<file path="src/rtl/mgt_01_booth_r4_seq_mul_pkg.sv">
// Shared types and helpers for the radix-4 Booth sequential multiplier.
package mgt_01_booth_r4_seq_mul_pkg;

    typedef enum logic [1:0] {
        OP_MUL    = 2'b00,
        OP_MULH   = 2'b01,
        OP_MULHSU = 2'b10,
        OP_MULHU  = 2'b11
    } mul_op_e;

    typedef enum logic [1:0] {
        IDLE = 2'd0,
        BUSY = 2'd1,
        DONE = 2'd2
    } mul_state_e;

    // Operands are extended by two bits, so one extra Booth digit is needed.
    function automatic int booth_iter(input int xlen);
        return (xlen + 2) / 2;
    endfunction

endpackage

</file>
<file path="src/rtl/mgt_01_booth_r4_seq_mul_digit.sv">
// Radix-4 Booth digit recoder: {B[1:0], L} -> 0, +-A, +-2A as zero/neg/two flags.
module mgt_01_booth_r4_digit (
    input  logic [2:0] bits_i,
    output logic       zero_o,
    output logic       neg_o,
    output logic       two_o
);

    always_comb begin
        zero_o = (bits_i == 3'b000) || (bits_i == 3'b111);
        neg_o  = bits_i[2] && !zero_o;
        two_o  = (bits_i == 3'b011) || (bits_i == 3'b100);
    end

endmodule

</file>
<file path="src/rtl/mgt_01_booth_r4_seq_mul.sv">
// Iterative radix-4 Booth multiplier for MUL/MULH/MULHSU/MULHU, one digit per enabled cycle.
module mgt_01_booth_r4_seq_mul
    import mgt_01_booth_r4_seq_mul_pkg::*;
#(
    parameter int XLEN       = 32,
    parameter bit EARLY_ZERO = 1'b1
) (
    input  logic            clk_i,
    input  logic            rst_n_i,
    input  logic            clk_en_i,
    input  logic            kill_i,
    input  logic            valid_i,
    output logic            ready_o,
    input  logic [XLEN-1:0] multiplicand_i,
    input  logic [XLEN-1:0] multiplier_i,
    input  logic [1:0]      op_i,
    output logic            valid_o,
    input  logic            ready_i,
    output logic [XLEN-1:0] result_o,
    output logic            busy_o
);

    localparam int ITER = booth_iter(XLEN);
    localparam int CW   = $clog2(ITER + 1);
    localparam int AW   = XLEN + 2;
    localparam int PW   = XLEN + 3;
    localparam logic [CW-1:0] LAST = CW'(ITER - 1);

    mul_state_e      state_q, state_d;
    mul_op_e         op_q, op_d;
    logic [AW-1:0]   a_q, a_d;
    logic [AW-1:0]   b_q, b_d;
    logic            l_q, l_d;
    logic [PW-1:0]   p_q, p_d;
    logic [CW-1:0]   cnt_q, cnt_d;
    logic [XLEN-1:0] result_q, result_d;

    logic            dig_zero, dig_neg, dig_two;
    logic [PW-1:0]   addend, p_sum, p_step;
    logic [AW-1:0]   b_step;
    logic [AW-1:0]   a_ext, b_ext;
    logic [XLEN-1:0] sel_result;
    mul_op_e         op_in;
    logic            a_signed, b_signed;

    mgt_01_booth_r4_digit u_digit (
        .bits_i ({b_q[1:0], l_q}),
        .zero_o (dig_zero),
        .neg_o  (dig_neg),
        .two_o  (dig_two)
    );

    // Booth step: accumulate the recoded digit, then shift {P, B, L} right by two.
    always_comb begin
        addend = dig_two ? {a_q, 1'b0} : {a_q[AW-1], a_q};
        if (dig_zero) begin
            addend = '0;
        end
        p_sum  = dig_neg ? (p_q - addend) : (p_q + addend);
        p_step = {{2{p_sum[PW-1]}}, p_sum[PW-1:2]};
        b_step = {p_sum[1:0], b_q[AW-1:2]};
        // Product of the final step is {p_step[AW-1:0], b_step}; only its low 2*XLEN bits are exact.
        sel_result = (op_q == OP_MUL) ? b_step[XLEN-1:0]
                                      : {p_step[XLEN-3:0], b_step[AW-1:XLEN]};
    end

    always_comb begin
        op_in    = mul_op_e'(op_i);
        a_signed = (op_in != OP_MULHU);
        b_signed = (op_in == OP_MUL) || (op_in == OP_MULH);
        a_ext    = {{2{a_signed & multiplicand_i[XLEN-1]}}, multiplicand_i};
        b_ext    = {{2{b_signed & multiplier_i[XLEN-1]}}, multiplier_i};
    end

    always_comb begin
        state_d  = state_q;
        op_d     = op_q;
        a_d      = a_q;
        b_d      = b_q;
        l_d      = l_q;
        p_d      = p_q;
        cnt_d    = cnt_q;
        result_d = result_q;
        case (state_q)
            IDLE: begin
                if (valid_i && !kill_i) begin
                    op_d  = op_in;
                    a_d   = a_ext;
                    b_d   = b_ext;
                    l_d   = 1'b0;
                    p_d   = '0;
                    cnt_d = '0;
                    if (EARLY_ZERO && ((multiplicand_i == '0) || (multiplier_i == '0))) begin
                        state_d  = DONE;
                        result_d = '0;
                    end else begin
                        state_d = BUSY;
                    end
                end
            end
            BUSY: begin
                if (kill_i) begin
                    state_d = IDLE;
                end else begin
                    p_d   = p_step;
                    b_d   = b_step;
                    l_d   = b_q[1];
                    cnt_d = cnt_q + CW'(1);
                    if (cnt_q == LAST) begin
                        state_d  = DONE;
                        result_d = sel_result;
                    end
                end
            end
            DONE: begin
                if (kill_i || ready_i) begin
                    state_d = IDLE;
                end
            end
            default: state_d = IDLE;
        endcase
    end

    always_ff @(posedge clk_i or negedge rst_n_i) begin
        if (!rst_n_i) begin
            state_q  <= IDLE;
            op_q     <= OP_MUL;
            a_q      <= '0;
            b_q      <= '0;
            l_q      <= 1'b0;
            p_q      <= '0;
            cnt_q    <= '0;
            result_q <= '0;
        end else if (clk_en_i) begin
            state_q  <= state_d;
            op_q     <= op_d;
            a_q      <= a_d;
            b_q      <= b_d;
            l_q      <= l_d;
            p_q      <= p_d;
            cnt_q    <= cnt_d;
            result_q <= result_d;
        end
    end

    assign ready_o  = (state_q == IDLE);
    assign valid_o  = (state_q == DONE);
    assign busy_o   = (state_q != IDLE);
    assign result_o = result_q;

endmodule
</file>
<file path="config.mk">
export PLATFORM = ihp-sg13g2
export DESIGN_NAME = mgt_01_booth_r4_seq_mul
export DESIGN_NICKNAME = d
export VERILOG_FILES = /design/src/rtl/mgt_01_booth_r4_seq_mul_pkg.sv /design/src/rtl/mgt_01_booth_r4_seq_mul_digit.sv /design/src/rtl/mgt_01_booth_r4_seq_mul.sv
export SDC_FILE = /design/constraint.sdc
export NUM_CORES = 1
export LEC_CHECK = 0
export BUFFER_PORTS_ARGS = -buffer_cell sg13g2_buf_2
export CAP_MARGIN = 20
export CORE_ASPECT_RATIO = 0.75
export CORE_MARGIN = 24
export CORE_UTILIZATION = 40
export CTS_BUF_LIST = sg13g2_buf_16
export DETAILED_ROUTE_END_ITERATION = 10
export PLACE_DENSITY = 0.67
export SLEW_MARGIN = 30
export SYNTH_ARGS = -nofsm -noshare
export SYNTH_HDL_FRONTEND = slang
export SYNTH_SLANG_ARGS = --single-unit
</file>
<file path="constraint.sdc">
create_clock -name clk_i -period 9.3 [get_ports clk_i]
set_input_delay 0.465 -clock clk_i [delete_from_list [all_inputs] [get_ports clk_i]]
set_output_delay 0.465 -clock clk_i [all_outputs]
set_load 0.005 [all_outputs]
</file>
=== After elaboration in Yosys (flattened, before gate mapping) ===
Index checks and enable logic that the tools add are counted.

* Register bits after elaboration: 144
* Output and inout bits: 35
* Word-level logic and storage cells: 75

* $add $sub $neg: 3
* Reduce and logical (&&, ||, !) cells: 21
* Mux-type cells: 27
* Eq/ne operators: 14
* Bitwise gates (word level): 2

{| class="wikitable"
|+ Operators with widths
! cell !! number
|-
| two-way mux 32 bit || 5
|-
| two-way mux 35 bit || 4
|-
| one-hot mux 35 bit (2 select lines) || 1
|-
| two-way mux 34 bit || 2
|-
| one-hot mux 34 bit (2 select lines) || 1
|-
| logical NOT 32 bit || 2
|-
| one-hot mux 32 bit (2 select lines) || 1
|-
| adder 35 bit || 1
|-
| subtractor 35 bit || 1
|-
| two-way mux 33 bit || 1
|-
| two-way mux 2 bit || 5
|-
| two-way mux 5 bit || 2
|-
| one-hot mux 5 bit (2 select lines) || 1
|-
| AND reduction 4 bit || 2
|-
| == test 3 bit (second input constant) || 2
|-
| logical NOT 2 bit || 3
|-
| inequality test 2 x 1 -> 1 bit (second input constant) || 3
|-
| inequality test 2 bit (second input constant) || 3
|-
| one-hot mux 2 bit (3 select lines) || 1
|-
| AND reduction 6 bit || 1
|-
| adder 5 x 1 -> 5 bit (second input constant) || 1
|-
| == test 5 bit (second input constant) || 1
|-
| logical OR 1 bit || 5
|-
| == test 2 x 1 -> 1 bit (second input constant) || 2
|-
| 11 further kinds || 16
|}

=== Longest topological paths before layout ===
Gate-level depths: netlist (run 1).

* Depth after elaboration: 10
* Gate-level depth with buffers: 24

=== Hierarchy ===
From an unflattened synthesis (run 1), not the netlist that was laid out.

* Cell total of the unflattened synthesis: 1357
* Area, all modules: 18667.5 sq um

{| class="wikitable"
|+ Modules (own cells, without submodules)
! module !! sequential area each (sq um) !! times used !! cells each !! area an instance (sq um)
|-
| mgt_01_booth_r4_seq_mul || 6956.4 || 1 || 1350 || 18604.0
|-
| mgt_01_booth_r4_digit || 0.0 || 1 || 7 || 63.5
|}

=== Worst setup path after synthesis (run 1) ===
OpenSTA, ideal clock, no wires.

* Kind: register to register
* Start point: register b_q[0]
* End point: register p_q[30]
* Data arrival time: 2959 ps
* Required time: 9172 ps
* Cell stages (with the launch flop): 25
* Library setup time: 128 ps
* Setup slack: 6213 ps
* Path buffers: 6
* Clock period less this slack: 3087 ps
* Cell sequence: dfrbpq_1 -> buf_8 -> buf_4 -> mux2_1 -> mux2_1 -> nand2_1 -> buf_1 -> nand4_1 -> buf_2 -> nor4_2 -> nand3_1 -> buf_1 -> a221oi_1 -> buf_2 -> nor4_1 -> or3_1 -> a221oi_1 -> o21ai_1 -> and2_1 -> a221oi_1 -> a21o_2 -> nand3_1 -> or2_1 -> xnor2_1 -> o21ai_1

* Longest elaborated chain between the ends: 8
* Elaborated cells between the ends (all ways): 15
* Those cells by class: 2 x add/sub; 3 x eq/ne; 5 x mux; 5 x reduce/logical

{| class="wikitable"
|+ RTL lines
! element !! line !! text
|-
| start: declaration || mgt_01_booth_r4_seq_mul.sv:32 || <nowiki>logic [AW-1:0] b_q, b_d;</nowiki>
|-
| start signal: assignment || mgt_01_booth_r4_seq_mul.sv:129 || <nowiki>b_q <= '0;</nowiki>
|-
| start signal: assignment || mgt_01_booth_r4_seq_mul.sv:138 || <nowiki>b_q <= b_d;</nowiki>
|-
| == test 3 x 2 -> 1 bit / == test 3 bit (equally long branches) || mgt_01_booth_r4_seq_mul_digit.sv:12 || <nowiki>two_o = (bits_i == 3'b011) || (bits_i == 3'b100);</nowiki>
|-
| logical OR 1 bit || mgt_01_booth_r4_seq_mul_digit.sv:12 ||
|-
| two-way mux 33 bit || mgt_01_booth_r4_seq_mul.sv:55 || <nowiki>addend = dig_two ? {a_q, 1'b0} : {a_q[AW-1], a_q};</nowiki>
|-
| two-way mux 35 bit || mgt_01_booth_r4_seq_mul.sv:56 || <nowiki>if (dig_zero) begin</nowiki>
|-
| adder 35 bit / subtractor 35 bit (equally long branches) || mgt_01_booth_r4_seq_mul.sv:59 || <nowiki>p_sum = dig_neg ? (p_q - addend) : (p_q + addend);</nowiki>
|-
| two-way mux 35 bit * || mgt_01_booth_r4_seq_mul.sv:59 ||
|-
| two-way mux 35 bit * || mgt_01_booth_r4_seq_mul.sv:102 || <nowiki>if (kill_i) begin</nowiki>
|-
| one-hot mux 35 bit (2 select lines) * || mgt_01_booth_r4_seq_mul.sv:84 || <nowiki>case (state_q)</nowiki>
|-
| end signal: assignment || mgt_01_booth_r4_seq_mul.sv:140 || <nowiki>p_q <= p_d;</nowiki>
|-
| end: declaration || mgt_01_booth_r4_seq_mul.sv:34 || <nowiki>logic [PW-1:0] p_q, p_d;</nowiki>
|}

Mark *: on every way between the ends. The rest lies on a longest branch, timed or not. The select of a mux whose other input is x is not followed.
A chain may end at the register's enable or synchronous reset.

=== Final worst setup path (run 1) ===
* Start point: register b_q[0]
* End point: register result_q[28], in the netlist result_o[28]

* Longest elaborated chain between the ends: 10
* Elaborated cells between the ends (all ways): 17
* Those cells by class: 2 x add/sub; 3 x eq/ne; 7 x mux; 5 x reduce/logical

{| class="wikitable"
|+ RTL lines
! element !! line !! text
|-
| == test 3 x 2 -> 1 bit / == test 3 bit (equally long branches) || mgt_01_booth_r4_seq_mul_digit.sv:12 ||
|-
| logical OR 1 bit || mgt_01_booth_r4_seq_mul_digit.sv:12 ||
|-
| two-way mux 33 bit || mgt_01_booth_r4_seq_mul.sv:55 ||
|-
| two-way mux 35 bit || mgt_01_booth_r4_seq_mul.sv:56 ||
|-
| adder 35 bit / subtractor 35 bit (equally long branches) || mgt_01_booth_r4_seq_mul.sv:59 ||
|-
| two-way mux 35 bit * || mgt_01_booth_r4_seq_mul.sv:59 ||
|-
| two-way mux 32 bit * || mgt_01_booth_r4_seq_mul.sv:63 || <nowiki>sel_result = (op_q == OP_MUL) ? b_step[XLEN-1:0]</nowiki>
|-
| two-way mux 32 bit * || mgt_01_booth_r4_seq_mul.sv:109 || <nowiki>if (cnt_q == LAST) begin</nowiki>
|-
| two-way mux 32 bit * || mgt_01_booth_r4_seq_mul.sv:102 ||
|-
| one-hot mux 32 bit (2 select lines) * || mgt_01_booth_r4_seq_mul.sv:84 ||
|-
| end signal: assignment || mgt_01_booth_r4_seq_mul.sv:142 || <nowiki>result_q <= result_d;</nowiki>
|-
| end: declaration || mgt_01_booth_r4_seq_mul.sv:36 || <nowiki>logic [XLEN-1:0] result_q, result_d;</nowiki>
|}

Marked as above.

==> metrics.md, run 1 <==
| Metric | Value |
|---|---|
| Status | `finished, violations left` |
| Violated checks | `fanout limit` |
| Antenna cells | `0` |
| Max Cap Viol | `0` |
| Final slew viol count | `0` |
| Min-Delay Path Depth | `2` |
| GR Util Metal2 | `19.61%` |
| Mapped cell area | `19750 um2` |
| Total CTS buffers | `49` |
| Layout fillers | `2902` |
| CP delay by family, top | `compound AO/OA/AOI/OAI gates` |
| Worst setup SP type | `flop` |
| Die area | `73220 um2` |
| I/O Buffers | `106` |
| Worst hold path class | `flop to flop` |
| Detail Placement HPWL | `38250 um` |
| Yosys top cell area share | `35.23%` |
| Yosys warnings | `1` |
| Post-synth top flop | `dfrbpq_1` |
| Syn_nets | `1515` |
| Hold EP | `p_q[28]` |
| Gpl congestion | `0.5343` |
| RSZ-0062 raised after global routing | `false` |
| Routed WL per cell | `30.04 um` |
| Die width | `304.6 um` |
| Max incr delay on CP | `0.45 ns` |
| Post-CTS Setup Bufs | `0` |
| Tot GR Track Use | `8.586%` |
| Max Fclk | `0.2287 GHz` |
| Starting Density | `40.76%` |
| Routed WL | `48340 um` |
| Crit path top cell by count | `buf_1` |
| CTS root buf | `buf_16` |
| Tap cells | `0` |
| Via Count | `11070` |
| Register bit total from synthesis | `142` |
| Relative slew slack | `77.73%` |
| Setup slack, reg-to-reg | `4.93 ns` |
| Critical path class | `flop to flop` |
| Post-route DRC | `0` |
| Initial antenna violation count | `0` |
| CTS clk-pin slew, worst paths | `0.02 ns` |
| Fin Hold WS | `0.2805 ns` |
| Reg-to-reg endpoint | `result_o[28]` |
| Hold_sp | `p_q[28]` |
| Post-layout nets | `1669` |
| Area Growth Syn to Fin | `15.93%` |
| Max-fanout violation count | `1` |
| Setup TNS | `0 ns` |
| Seq/Total Area, Yosys | `35.23%` |
| Final Cycle Share | `47.02%` |
| First-pass GRT wire length | `74650 um` |
| Worst-Margin Slew | `0.5584 ns` |
| Ports | `107` |
| Die Ht | `240.4 um` |
| Critical path buffers and inverters | `5` |
| Vias in the first global route | `10960` |
| Drt pass-1 iters | `4` |
| Slowest CP cell | `a221oi_1` |
| Routed Antenna Nets | `0` |
| Worst slack, placed | `5.014 ns` |
| Max FO, Critical Path | `8` |
| Hold-fix buffers, CTS | `0` |
| Clock Latency Late Sink | `0.30 ns` |
| Synth Area per Inst | `13.68 um2` |
| GR Overflow Total | `0` |
| CP required | `9.45 ns` |
| H-tree Lvls | `5` |
| Largest net degree at the start of global routing | `17` |
| Reg2reg start | `b_q[0]` |
| Netlist cell types | `36` |
| Sequence of cells on the critical path | `buf_1 > buf_1 > buf_1 > inv_1 > buf_1 > a22oi_1 > a21o_1 > xnor2_1 > a22oi_1 > a221oi_1 > o21ai_1 > a221oi_1 > a21o_1 > a21oi_2 > or4_1 > nand4_1 > nand3_1 > and4_1 > nor4_1 > o21ai_1 > xnor2_1 > o21ai_1` |
| Layer with the highest usage | `Metal2` |
| Synth area leader | `dfrbpq_1` |
| CTS tree | `done` |
| Worst r2r path cells | `22` |
| Max Buffers Root-to-Sink | `3` |
| # rows | `50` |
| Worst Path Arrival | `4.52 ns` |
| Skew final | `0.01075 ns` |
| Final Hold Vio Count | `0` |
| Top cells by area, synth | `dfrbpq_1 (35%), o21ai_1 (6.9%), nand2_1 (6.4%)` |
| Post-Syn Instances | `1443` |
| Commonest non-fill, non-tap cell in the layout | `nand2_1` |
| CTS resizes | `0` |
| Clock period minus worst slack | `4.373 ns` |
| Crit. path cell count | `22` |
| Setup ws final | `4.927 ns` |
| Clock sink total | `142` |
| Share of layout cells above drive strength 1 | `10.32%` |
| GRT Metal4 Usage | `0.03502%` |
| Metal3 GRT Util | `15.11%` |
| Final setup viols | `0` |
| Commonest cells after routing, fill and taps aside | `nand2_1 (174), o21ai_1 (151), dfrbpq_1 (142), buf_1 (132), a21oi_1 (124)` |
| Initial DRC count | `754` |
| Core Region | `48440 um2` |
| DR vias/cell | `6.877` |
| CP endpoint kind | `flop` |
-- cell families (layout without fill, tap and decap cells) --
group,after synthesis,count (layout),share of synthesized area [%]
XOR/XNOR,95,95,6.984
AND/OR/NAND/NOR,544,544,23.97
AO/OA/AOI/OAI,412,412,21.16
buffers and inverters,187,353,6.865
flip-flops,142,142,35.23
multiplexers,63,63,5.790
-- registers in the layout, indices dropped and copies added, names as in the netlist --
name and count:
result_o 32, a_q 33, state_q 2, p_q 33, cnt_q 5, l_q 1, b_q 34, op_q 2
-- cells in the mapped netlist (17+ instances only) --
master and n:
nor4_1 29, xnor2_1 75, inv_1 52, mux2_1 63, xor2_1 20, a22oi_1 66, dfrbpq_1 142, nor3_1 26
o21ai_1 151, nand2_1 174, nor2_1 99, nand3_1 79, a21o_1 35, or2_1 21, and2_1 27, a221oi_1 31
buf_1 118, nand2b_1 17, a21oi_1 124
-- tightest hold or removal path, stage by stage, from the launching register on --
cell and delay (ns):
dfrbpq_1 0.17, nand2_1 0.04, o21ai_1 0.04
-- final cells by class --
type                            instances  area (um2)  area share, %
Timing Repair Buffer                  238        1920          8.386
Inverter                               52       283.0          1.236
Sequential cell                       142        6956          30.39
Multi-Input combinational cell       1114       11430          49.95
Clock buffer                           49        2223          9.709
Clock inverter                         14       76.20         0.3329
-- worst max-delay path by stage --
stage | startpoint | to | slack [ns]
2_1_floorplan | b_q[0] | p_q[30] | 6.21
3_3_place_gp | b_q[0] | result_o[28] | 5.24
3_5_place_dp | b_q[0] | result_o[28] | 5.01
4_1_cts | b_q[0] | result_o[28] | 4.99
5_1_grt | b_q[0] | result_o[28] | 4.54
6_report | b_q[0] | result_o[28] | 4.93
-- stage by stage --
| stage | std cells | util, % | instance area [um2] |
|---|---|---|---|
| 2_1_floorplan | 1443 | - | 19750 |
| 3_3_place_gp | 1546 | 42.51 | 20590 |
| 3_5_place_dp | 1546 | 42.51 | 20590 |
| 4_1_cts | 1609 | 47.25 | 22890 |
| 5_1_grt | 1609 | 47.25 | 22890 |
| 6_report | 1609 | 47.25 | 22890 |
-- layer usage --
| metal | wire [um] | vias to the layer above | share of wire, % |
|---|---|---|---|
| Metal1 | - | 5504 | - |
| Metal2 | 23140 | 5248 | 48 |
| Metal3 | 23640 | 309 | 49 |
| Metal4 | 1522 | 4 | 3.1 |
| Metal5 | 41 | - | 0.085 |
Power of run 1 is not shown: default switching activity piles up to over one toggle a cycle in this logic, so the estimate is an artifact.
==> run 2, diff against run 1 <==
- PLACE_DENSITY: 0.67 -> 0.69
- clock period: 9.3 -> 3.6 ns (I/O delays scaled with it)
==> metrics.md, run 2 (synthesis gave the netlist of run 1 again) <==
| Metric | Value |
|---|---|
| # rows | `50 (unchanged)` |
| Routed WL per cell | `29.59 um (was 30.04 um)` |
| Clock period minus worst slack | `3.441 ns (was 4.373 ns)` |
| Share of layout cells above drive strength 1 | `12.63% (was 10.32%)` |
| Min-Delay Path Depth | `3 (was 2)` |
| Post-route DRC | `0 (unchanged)` |
| CTS tree | `done (unchanged)` |
| Reg area | `6960 um2 (was 6956 um2)` |
| Setup TNS | `0 ns (unchanged)` |
| Relative slew slack | `59.36% (was 77.73%)` |
| CTS root buf | `buf_16 (unchanged)` |
| Total CTS buffers | `49 (unchanged)` |
| Hold_sp | `multiplicand_i[2] (was p_q[28])` |
| Core Region | `48440 um2 (unchanged)` |
| Reg2reg start | `l_q (was b_q[0])` |
| Status | `finished, violations left (unchanged)` |
| Gpl congestion | `0.5305 (was 0.5343)` |
| Hold EP | `a_q[2] (was p_q[28])` |
| Critical path buffers and inverters | `5 (unchanged)` |
| Drt pass-1 iters | `5 (was 4)` |
| Largest net degree at the start of global routing | `17 (unchanged)` |
| Final Hold Vio Count | `0 (unchanged)` |
| H-tree Lvls | `5 (unchanged)` |
| First-pass GRT wire length | `75310 um (was 74650 um)` |
| Worst Path Arrival | `3.59 ns (was 4.52 ns)` |
| Initial DRC count | `639 (was 754)` |
| Skew final | `0.01580 ns (was 0.01075 ns)` |
| Tot GR Track Use | `8.635% (was 8.586%)` |
| Starting Density | `40.76% (unchanged)` |
| Hold-fix buffers, CTS | `0 (unchanged)` |
| Most flops, register | `b_q (unchanged)` |
| Final Cycle Share | `95.58% (was 47.02%)` |
| Routed length on Metal2 | `24450 um (was 23140 um)` |
| Via Count | `11330 (was 11070)` |
| Initial antenna violation count | `0 (unchanged)` |
| Tap cells | `0 (unchanged)` |
| Die area | `73220 um2 (unchanged)` |
| Clock sink total | `142 (unchanged)` |
| Max FFs per register | `34 (unchanged)` |
| Critical path class | `flop to flop (unchanged)` |
| Clock Latency Late Sink | `0.30 ns (about the same)` |
| Setup slack, reg-to-reg | `0.16 ns (was 4.93 ns)` |
| CTS clk-pin slew, worst paths | `0.02 ns (about the same)` |
| Final slew viol count | `0 (unchanged)` |
| DR vias/cell | `6.717 (was 6.877)` |
| Post-layout nets | `1747 (was 1669)` |
| Max Cap Viol | `0 (unchanged)` |
| Setup ws final | `0.1592 ns (was 4.927 ns)` |
| Violated checks | `fanout limit (unchanged)` |
| Sequence of cells on the critical path | `buf_2 > mux2_1 > a22oi_1 > buf_1 > nand4_1 > buf_2 > o21ai_1 > xnor2_1 > xnor2_1 > or4_1 > nand3_1 > o21ai_1 > or4_1 > nand4_1 > buf_4 > nand2_2 > or2_1 > a221oi_1 > xnor2_1 > buf_2 > a21o_1 > o21ai_1 (was buf_1 > buf_1 > buf_1 > inv_1 > buf_1 > a22oi_1 > a21o_1 > xnor2_1 > a22oi_1 > a221oi_1 > o21ai_1 > a221oi_1 > a21o_1 > a21oi_2 > or4_1 > nand4_1 > nand3_1 > and4_1 > nor4_1 > o21ai_1 > xnor2_1 > o21ai_1)` |
| Ports | `107 (unchanged)` |
| Worst-Margin Slew | `1.019 ns (was 0.5584 ns)` |
| CP delay by family, top | `compound AO/OA/AOI/OAI gates (unchanged)` |
| Die width | `304.6 um (unchanged)` |
| Vias in the first global route | `11120 (was 10960)` |
| Max incr delay on CP | `0.23 ns (was 0.45 ns)` |
| Metal3 wire length | `23460 um (was 23640 um)` |
| Post-route design area | `23690 um2 (was 22890 um2)` |
| CP required | `3.75 ns (was 9.45 ns)` |
| Detail Placement HPWL | `38840 um (was 38250 um)` |
| Antenna cells | `0 (unchanged)` |
| GR Overflow Total | `0 (unchanged)` |
| Commonest cells after routing, fill and taps aside | `buf_1 (180), nand2_1 (172), o21ai_1 (151), dfrbpq_1 (140), buf_2 (129) (was nand2_1 (174), o21ai_1 (151), dfrbpq_1 (142), buf_1 (132), a21oi_1 (124))` |
| Routed WL | `49910 um (was 48340 um)` |
| Top Registers | `b_q: 34 flops, a_q: 33 flops, p_q: 33 flops (unchanged)` |
| Slowest CP cell | `dfrbpq_2 (was a221oi_1)` |
| Commonest non-fill, non-tap cell in the layout | `buf_1 (was nand2_1)` |
| Worst setup SP type | `flop (unchanged)` |
| Metal4 WL post-DR | `1879 um (was 1522 um)` |
| Final setup viols | `0 (unchanged)` |
| Worst r2r path cells | `22 (unchanged)` |
| Die Ht | `240.4 um (unchanged)` |
| Layout fillers | `2844 (was 2902)` |
| Multi-input logic area | `11530 um2 (was 11430 um2)` |
| Max Buffers Root-to-Sink | `3 (unchanged)` |
| DP Area | `20990 um2 (was 20590 um2)` |
| Area Growth Syn to Fin | `19.99% (was 15.93%)` |
| Max Fclk | `0.2906 GHz (was 0.2287 GHz)` |
| Max FO, Critical Path | `8 (unchanged)` |
| Max-fanout violation count | `1 (unchanged)` |
| Routed Antenna Nets | `0 (unchanged)` |
| Reg-to-reg endpoint | `result_o[24] (was result_o[28])` |
| CP endpoint kind | `flop (unchanged)` |
| Worst hold path class | `primary input to flop (was flop to flop)` |
| Worst slack, placed | `-0.01102 ns (was 5.014 ns)` |
| I/O Buffers | `106 (unchanged)` |
[run 2: cell count changes in the layout (fill, tap and decap cells not counted), moves of 3 or more]
| cell | change |
|---|---|
| buf_1 | +48 |
| buf_2 | +23 |
| buf_8 | +5 |
| nor2_1 | -3 |
| nor2_2 | +3 |
| nor4_1 | -5 |
| nor4_2 | +5 |
[run 2: tightest hold or removal path, stage by stage]
cell     delay (ns)
buf_2          0.06
nand2_1        0.04
o21ai_1        0.04
[run 2: per-stage QoR]
step           hold WS (ns)  instances  utilization, %
2_1_floorplan        0.2625       1443               -
3_3_place_gp         0.2735       1590           43.33
3_5_place_dp         0.2758       1590           43.33
4_1_cts             0.02320       1654           48.10
5_1_grt             0.04374       1687           48.91
6_report            0.06972       1687           48.91
[run 2: metal layers]
metal   vias to the layer above  track usage (%)  part of all wire [%]
Metal5                        -          0.04653                  0.25
Metal4                        9           0.1284                   3.8
Metal3                      374            14.88                    47
Metal2                     5305            19.98                    49
Metal1                     5644                -                     -
[run 2: final cells by class]
| type | instances | share of cell area, % |
|---|---|---|
| Inverter | 52 | 1.195 |
| Timing Repair Buffer | 316 | 11.07 |
| Clock inverter | 14 | 0.3216 |
| Multi-Input combinational cell | 1114 | 48.65 |
| Sequential cell | 142 | 29.38 |
| Clock buffer | 49 | 9.381 |
[run 2: worst max-delay path by stage]
stage	start	end	slack (ns)	depth (start not counted)
global route	l_q	p_q[31]	-0.07	22
detailed placement	l_q	result_o[24]	-0.01	18
floorplan	b_q[0]	p_q[30]	0.51	24
global placement	l_q	result_o[24]	0.07	20
CTS	l_q	result_o[24]	0.01	21
finish	l_q	result_o[24]	0.16	22
[run 2: repair_timing]
item                       in CTS  in global routing
pin swaps                       1                 33
setup buffers                   1                 33
gates resized for setup         0                 30
setup endpoints to repair       4                 25
Power of run 2 is left out for the same reason.
==> run 3, diff against run 2 <==
- ABC_AREA: default -> 1
- GPL_ROUTABILITY_DRIVEN: default -> 0
- PLACE_DENSITY: 0.69 -> 0.7
==> metrics.md, run 3 <==
| Metric | Value |
|---|---|
| Worst-Margin Slew | `0.4885 ns (was 1.019 ns)` |
| Via Count | `8744 (was 11330)` |
| Max FFs per register | `34 (unchanged)` |
| Routed Antenna Nets | `0 (unchanged)` |
| Worst Path Arrival | `3.77 ns (was 3.59 ns)` |
| Status | `finished, violations left (unchanged)` |
| GR Util Metal2 | `17.60% (was 19.98%)` |
| I/O Buffers | `106 (unchanged)` |
| Top Registers | `b_q: 34 flops, a_q: 33 flops, p_q: 33 flops (unchanged)` |
| Max FO, Critical Path | `5 (was 8)` |
| Die area | `62130 um2 (was 73220 um2)` |
| Worst setup SP type | `flop (unchanged)` |
| Final Hold Vio Count | `0 (unchanged)` |
| Top cells by area, synth | `dfrbpq_1 (43%), nand2_1 (14%), o21ai_1 (9.3%) (was dfrbpq_1 (35%), o21ai_1 (6.9%), nand2_1 (6.4%))` |
| Fin Hold WS | `0.06469 ns (was 0.06972 ns)` |
| Routed WL per cell | `24.90 um (was 29.59 um)` |
| Commonest cells after routing, fill and taps aside | `nand2_1 (280), o21ai_1 (166), buf_1 (156), dfrbpq_1 (139), inv_1 (133) (was buf_1 (180), nand2_1 (172), o21ai_1 (151), dfrbpq_1 (140), buf_2 (129))` |
| Most flops, register | `b_q (unchanged)` |
| Commonest non-fill, non-tap cell in the layout | `nand2_1 (was buf_1)` |
| Initial antenna violation count | `0 (unchanged)` |
| Area Growth Syn to Fin | `26.07% (was 19.99%)` |
| RSZ-0062 raised after global routing | `true` |
| Seq/Total Area, Yosys | `43.11% (was 35.23%)` |
| Netlist cell types | `35 (was 36)` |
| CP endpoint kind | `flop (unchanged)` |
| Clock Latency Late Sink | `0.29 ns (was 0.30 ns)` |
| Routed WL | `37170 um (was 49910 um)` |
| Post-layout nets | `1553 (was 1747)` |
| Post-route DRC | `0 (unchanged)` |
| Setup ws final | `-0.02490 ns (was 0.1592 ns)` |
| Worst hold path class | `primary input to flop (unchanged)` |
| Die width | `279.9 um (was 304.6 um)` |
| Largest net degree at the start of global routing | `17 (unchanged)` |
| Slowest CP cell | `dfrbpq_2 (unchanged)` |
| CTS tree | `done (unchanged)` |
| Relative slew slack | `80.52% (was 59.36%)` |
| Max Fclk | `0.2759 GHz (was 0.2906 GHz)` |
| Max Cap Viol | `0 (unchanged)` |
| Compound-cell area share of the yosys netlist | `13.10% (was 21.16%)` |
| Synth Area per Inst | `13.31 um2 (was 13.68 um2)` |
| Ports | `107 (unchanged)` |
| Tot GR Track Use | `7.609% (was 8.635%)` |
| Max incr delay on CP | `0.24 ns (was 0.23 ns)` |
| Syn_nets | `1284 (was 1515)` |
| CP required | `3.75 ns (about the same)` |
| Starting Density | `40.92% (was 40.76%)` |
| Total CTS buffers | `49 (unchanged)` |
| Share of layout cells above drive strength 1 | `17.35% (was 12.63%)` |
| Post-Syn Instances | `1212 (was 1443)` |
| GRT Metal4 Usage | `0% (was 0.1284%)` |
| XOR/XNOR share of the synthesized area | `5.847% (was 6.984%)` |
| Hold-fix buffers, CTS | `0 (unchanged)` |
| Final setup viols | `4 (was 0)` |
| Detail Placement HPWL | `28600 um (was 38840 um)` |
| Tap cells | `0 (unchanged)` |
| Post-synthesis mux area share | `0.4497% (was 5.790%)` |
| Register bit total from synthesis | `142 (unchanged)` |
| Die Ht | `221.9 um (was 240.4 um)` |
| Clock sink total | `142 (unchanged)` |
| Critical path class | `flop to flop (unchanged)` |
| CTS clk-pin slew, worst paths | `0.02 ns (about the same)` |
| Violated checks | `fanout limit, setup timing (was fanout limit)` |
| Vias in the first global route | `8847 (was 11120)` |
| Final slew viol count | `0 (unchanged)` |
| Most numerous cell in the Yosys netlist | `nand2_1 (unchanged)` |
| H-tree Lvls | `5 (unchanged)` |
| Max Buffers Root-to-Sink | `3 (unchanged)` |
| Drt pass-1 iters | `4 (was 5)` |
| GR Overflow Total | `0 (unchanged)` |
| Yosys warnings | `1 (unchanged)` |
| Largest family of logic cells by synthesized area | `simple AND/OR/NAND/NOR gates (unchanged)` |
| Antenna cells | `0 (unchanged)` |
| Core Region | `39440 um2 (was 48440 um2)` |
| Synth area leader | `dfrbpq_1 (unchanged)` |
| Mapped cell area | `16140 um2 (was 19750 um2)` |
| Yosys top cell area share | `43.11% (was 35.23%)` |
| CTS root buf | `buf_16 (unchanged)` |
| Max-fanout violation count | `1 (unchanged)` |
| Commonest cells post-synth | `nand2_1 (302), o21ai_1 (166), dfrbpq_1 (142), inv_1 (120), nand3_1 (84) (was nand2_1 (174), o21ai_1 (151), dfrbpq_1 (142), a21oi_1 (124), buf_1 (118))` |
| Post-synth top flop | `dfrbpq_1 (unchanged)` |
| Clock period minus worst slack | `3.625 ns (was 3.441 ns)` |
| DR vias/cell | `5.857 (was 6.717)` |
| Layer with the highest usage | `Metal2 (unchanged)` |
| Metal3 GRT Util | `13.26% (was 14.88%)` |
| # rows | `45 (was 50)` |
| Initial DRC count | `347 (was 639)` |
| First-pass GRT wire length | `55810 um (was 75310 um)` |
| Skew final | `0.005514 ns (was 0.01580 ns)` |
| Crit path top cell by count | `nand2_2` |
| Simple-Gate Fraction of Synth Area | `30.21% (was 23.97%)` |
| Final Cycle Share | `100.7% (was 95.58%)` |
## run 3: changes by cell type in the layout (fill, tap and decap cells not counted), moves of 24 or more
cell | before | now
nor2_1 | 96 | 48
nand2_1 | 172 | 280
a221oi_1 | 31 | 0
inv_1 | 66 | 133
xnor2_1 | 75 | 44
buf_1 | 180 | 156
a21oi_1 | 122 | 54
nand2b_1 | 17 | 50
a22oi_1 | 66 | 6
mux2_1 | 63 | 4
nand2_2 | 3 | 51
a21o_1 | 35 | 2
## run 3: logic make-up (layout without fill, tap and decap cells)
logic type / count (synthesis) / in the layout
AO/OA/AOI/OAI: 231 / 231
XOR/XNOR: 65 / 65
buffers and inverters: 180 / 461
flip-flops: 142 / 142
multiplexers: 4 / 4
AND/OR/NAND/NOR: 590 / 590
## run 3: area by class of cell
class | count | area [um2]
Fill cell | 2268 | 19090
Inverter | 126 | 720.3
Clock buffer | 49 | 2223
Multi-Input combinational cell | 890 | 8136
Sequential cell | 142 | 6962
Clock inverter | 14 | 76.20
Timing Repair Buffer | 272 | 2228
## run 3: per-layer routing
| layer | vias up | wire length [um] |
|---|---|---|
| Metal1 | 4566 | - |
| Metal2 | 4018 | 18980 |
| Metal3 | 160 | 17280 |
| Metal4 | 0 | 910 |
| Metal5 | - | 0 |
## run 3: critical path, delay by kind of cell, from the launching register on
kind,cells,cell delay [ns]
and+or+nand+nor,28,2.09
DFF,1,0.24
AOI/OAI and AO/OA,4,0.44
xor gates and xnor gates,2,0.23
buffers and inverters,5,0.46
## run 3: what timing repair did
action / 4_1_cts / 5_1_grt
endpoints found under the setup margin: 9 / 19
pin swaps: 4 / 46
setup buffers: 8 / 52
gates resized for setup: 6 / 39
cloned: 0 / 0
## run 3: worst paths after layout
check,start,to,slack [ns],cells past startpoint
setup / recovery,b_q[1],p_q[29],-0.02,39
hold / removal,multiplicand_i[23],a_q[23],0.06,3
setup reg to reg,b_q[1],p_q[29],-0.02,39
hold reg to reg,cnt_q[2],cnt_q[2],0.29,2
max in group asynchronous,rst_n_i,a_q[9],2.42,5
min in group asynchronous,rst_n_i,result_o[3],0.12,1
## run 3: stage by stage
stage	TNS, ns	cells	utilization [%]	setup WS (ns)	area (um2)
3_5_place_dp	-0.5304	1370	44.20	-0.09033	17430
6_report	-0.07212	1493	51.59	-0.02490	20340
3_3_place_gp	0	1370	44.20	0.04129	17430
5_1_grt	-3.336	1493	51.59	-0.2840	20340
4_1_cts	0	1441	50.21	0.007428	19800
2_1_floorplan	0	1212	-	0.3323	16140
Power of run 3 is left out for the same reason.
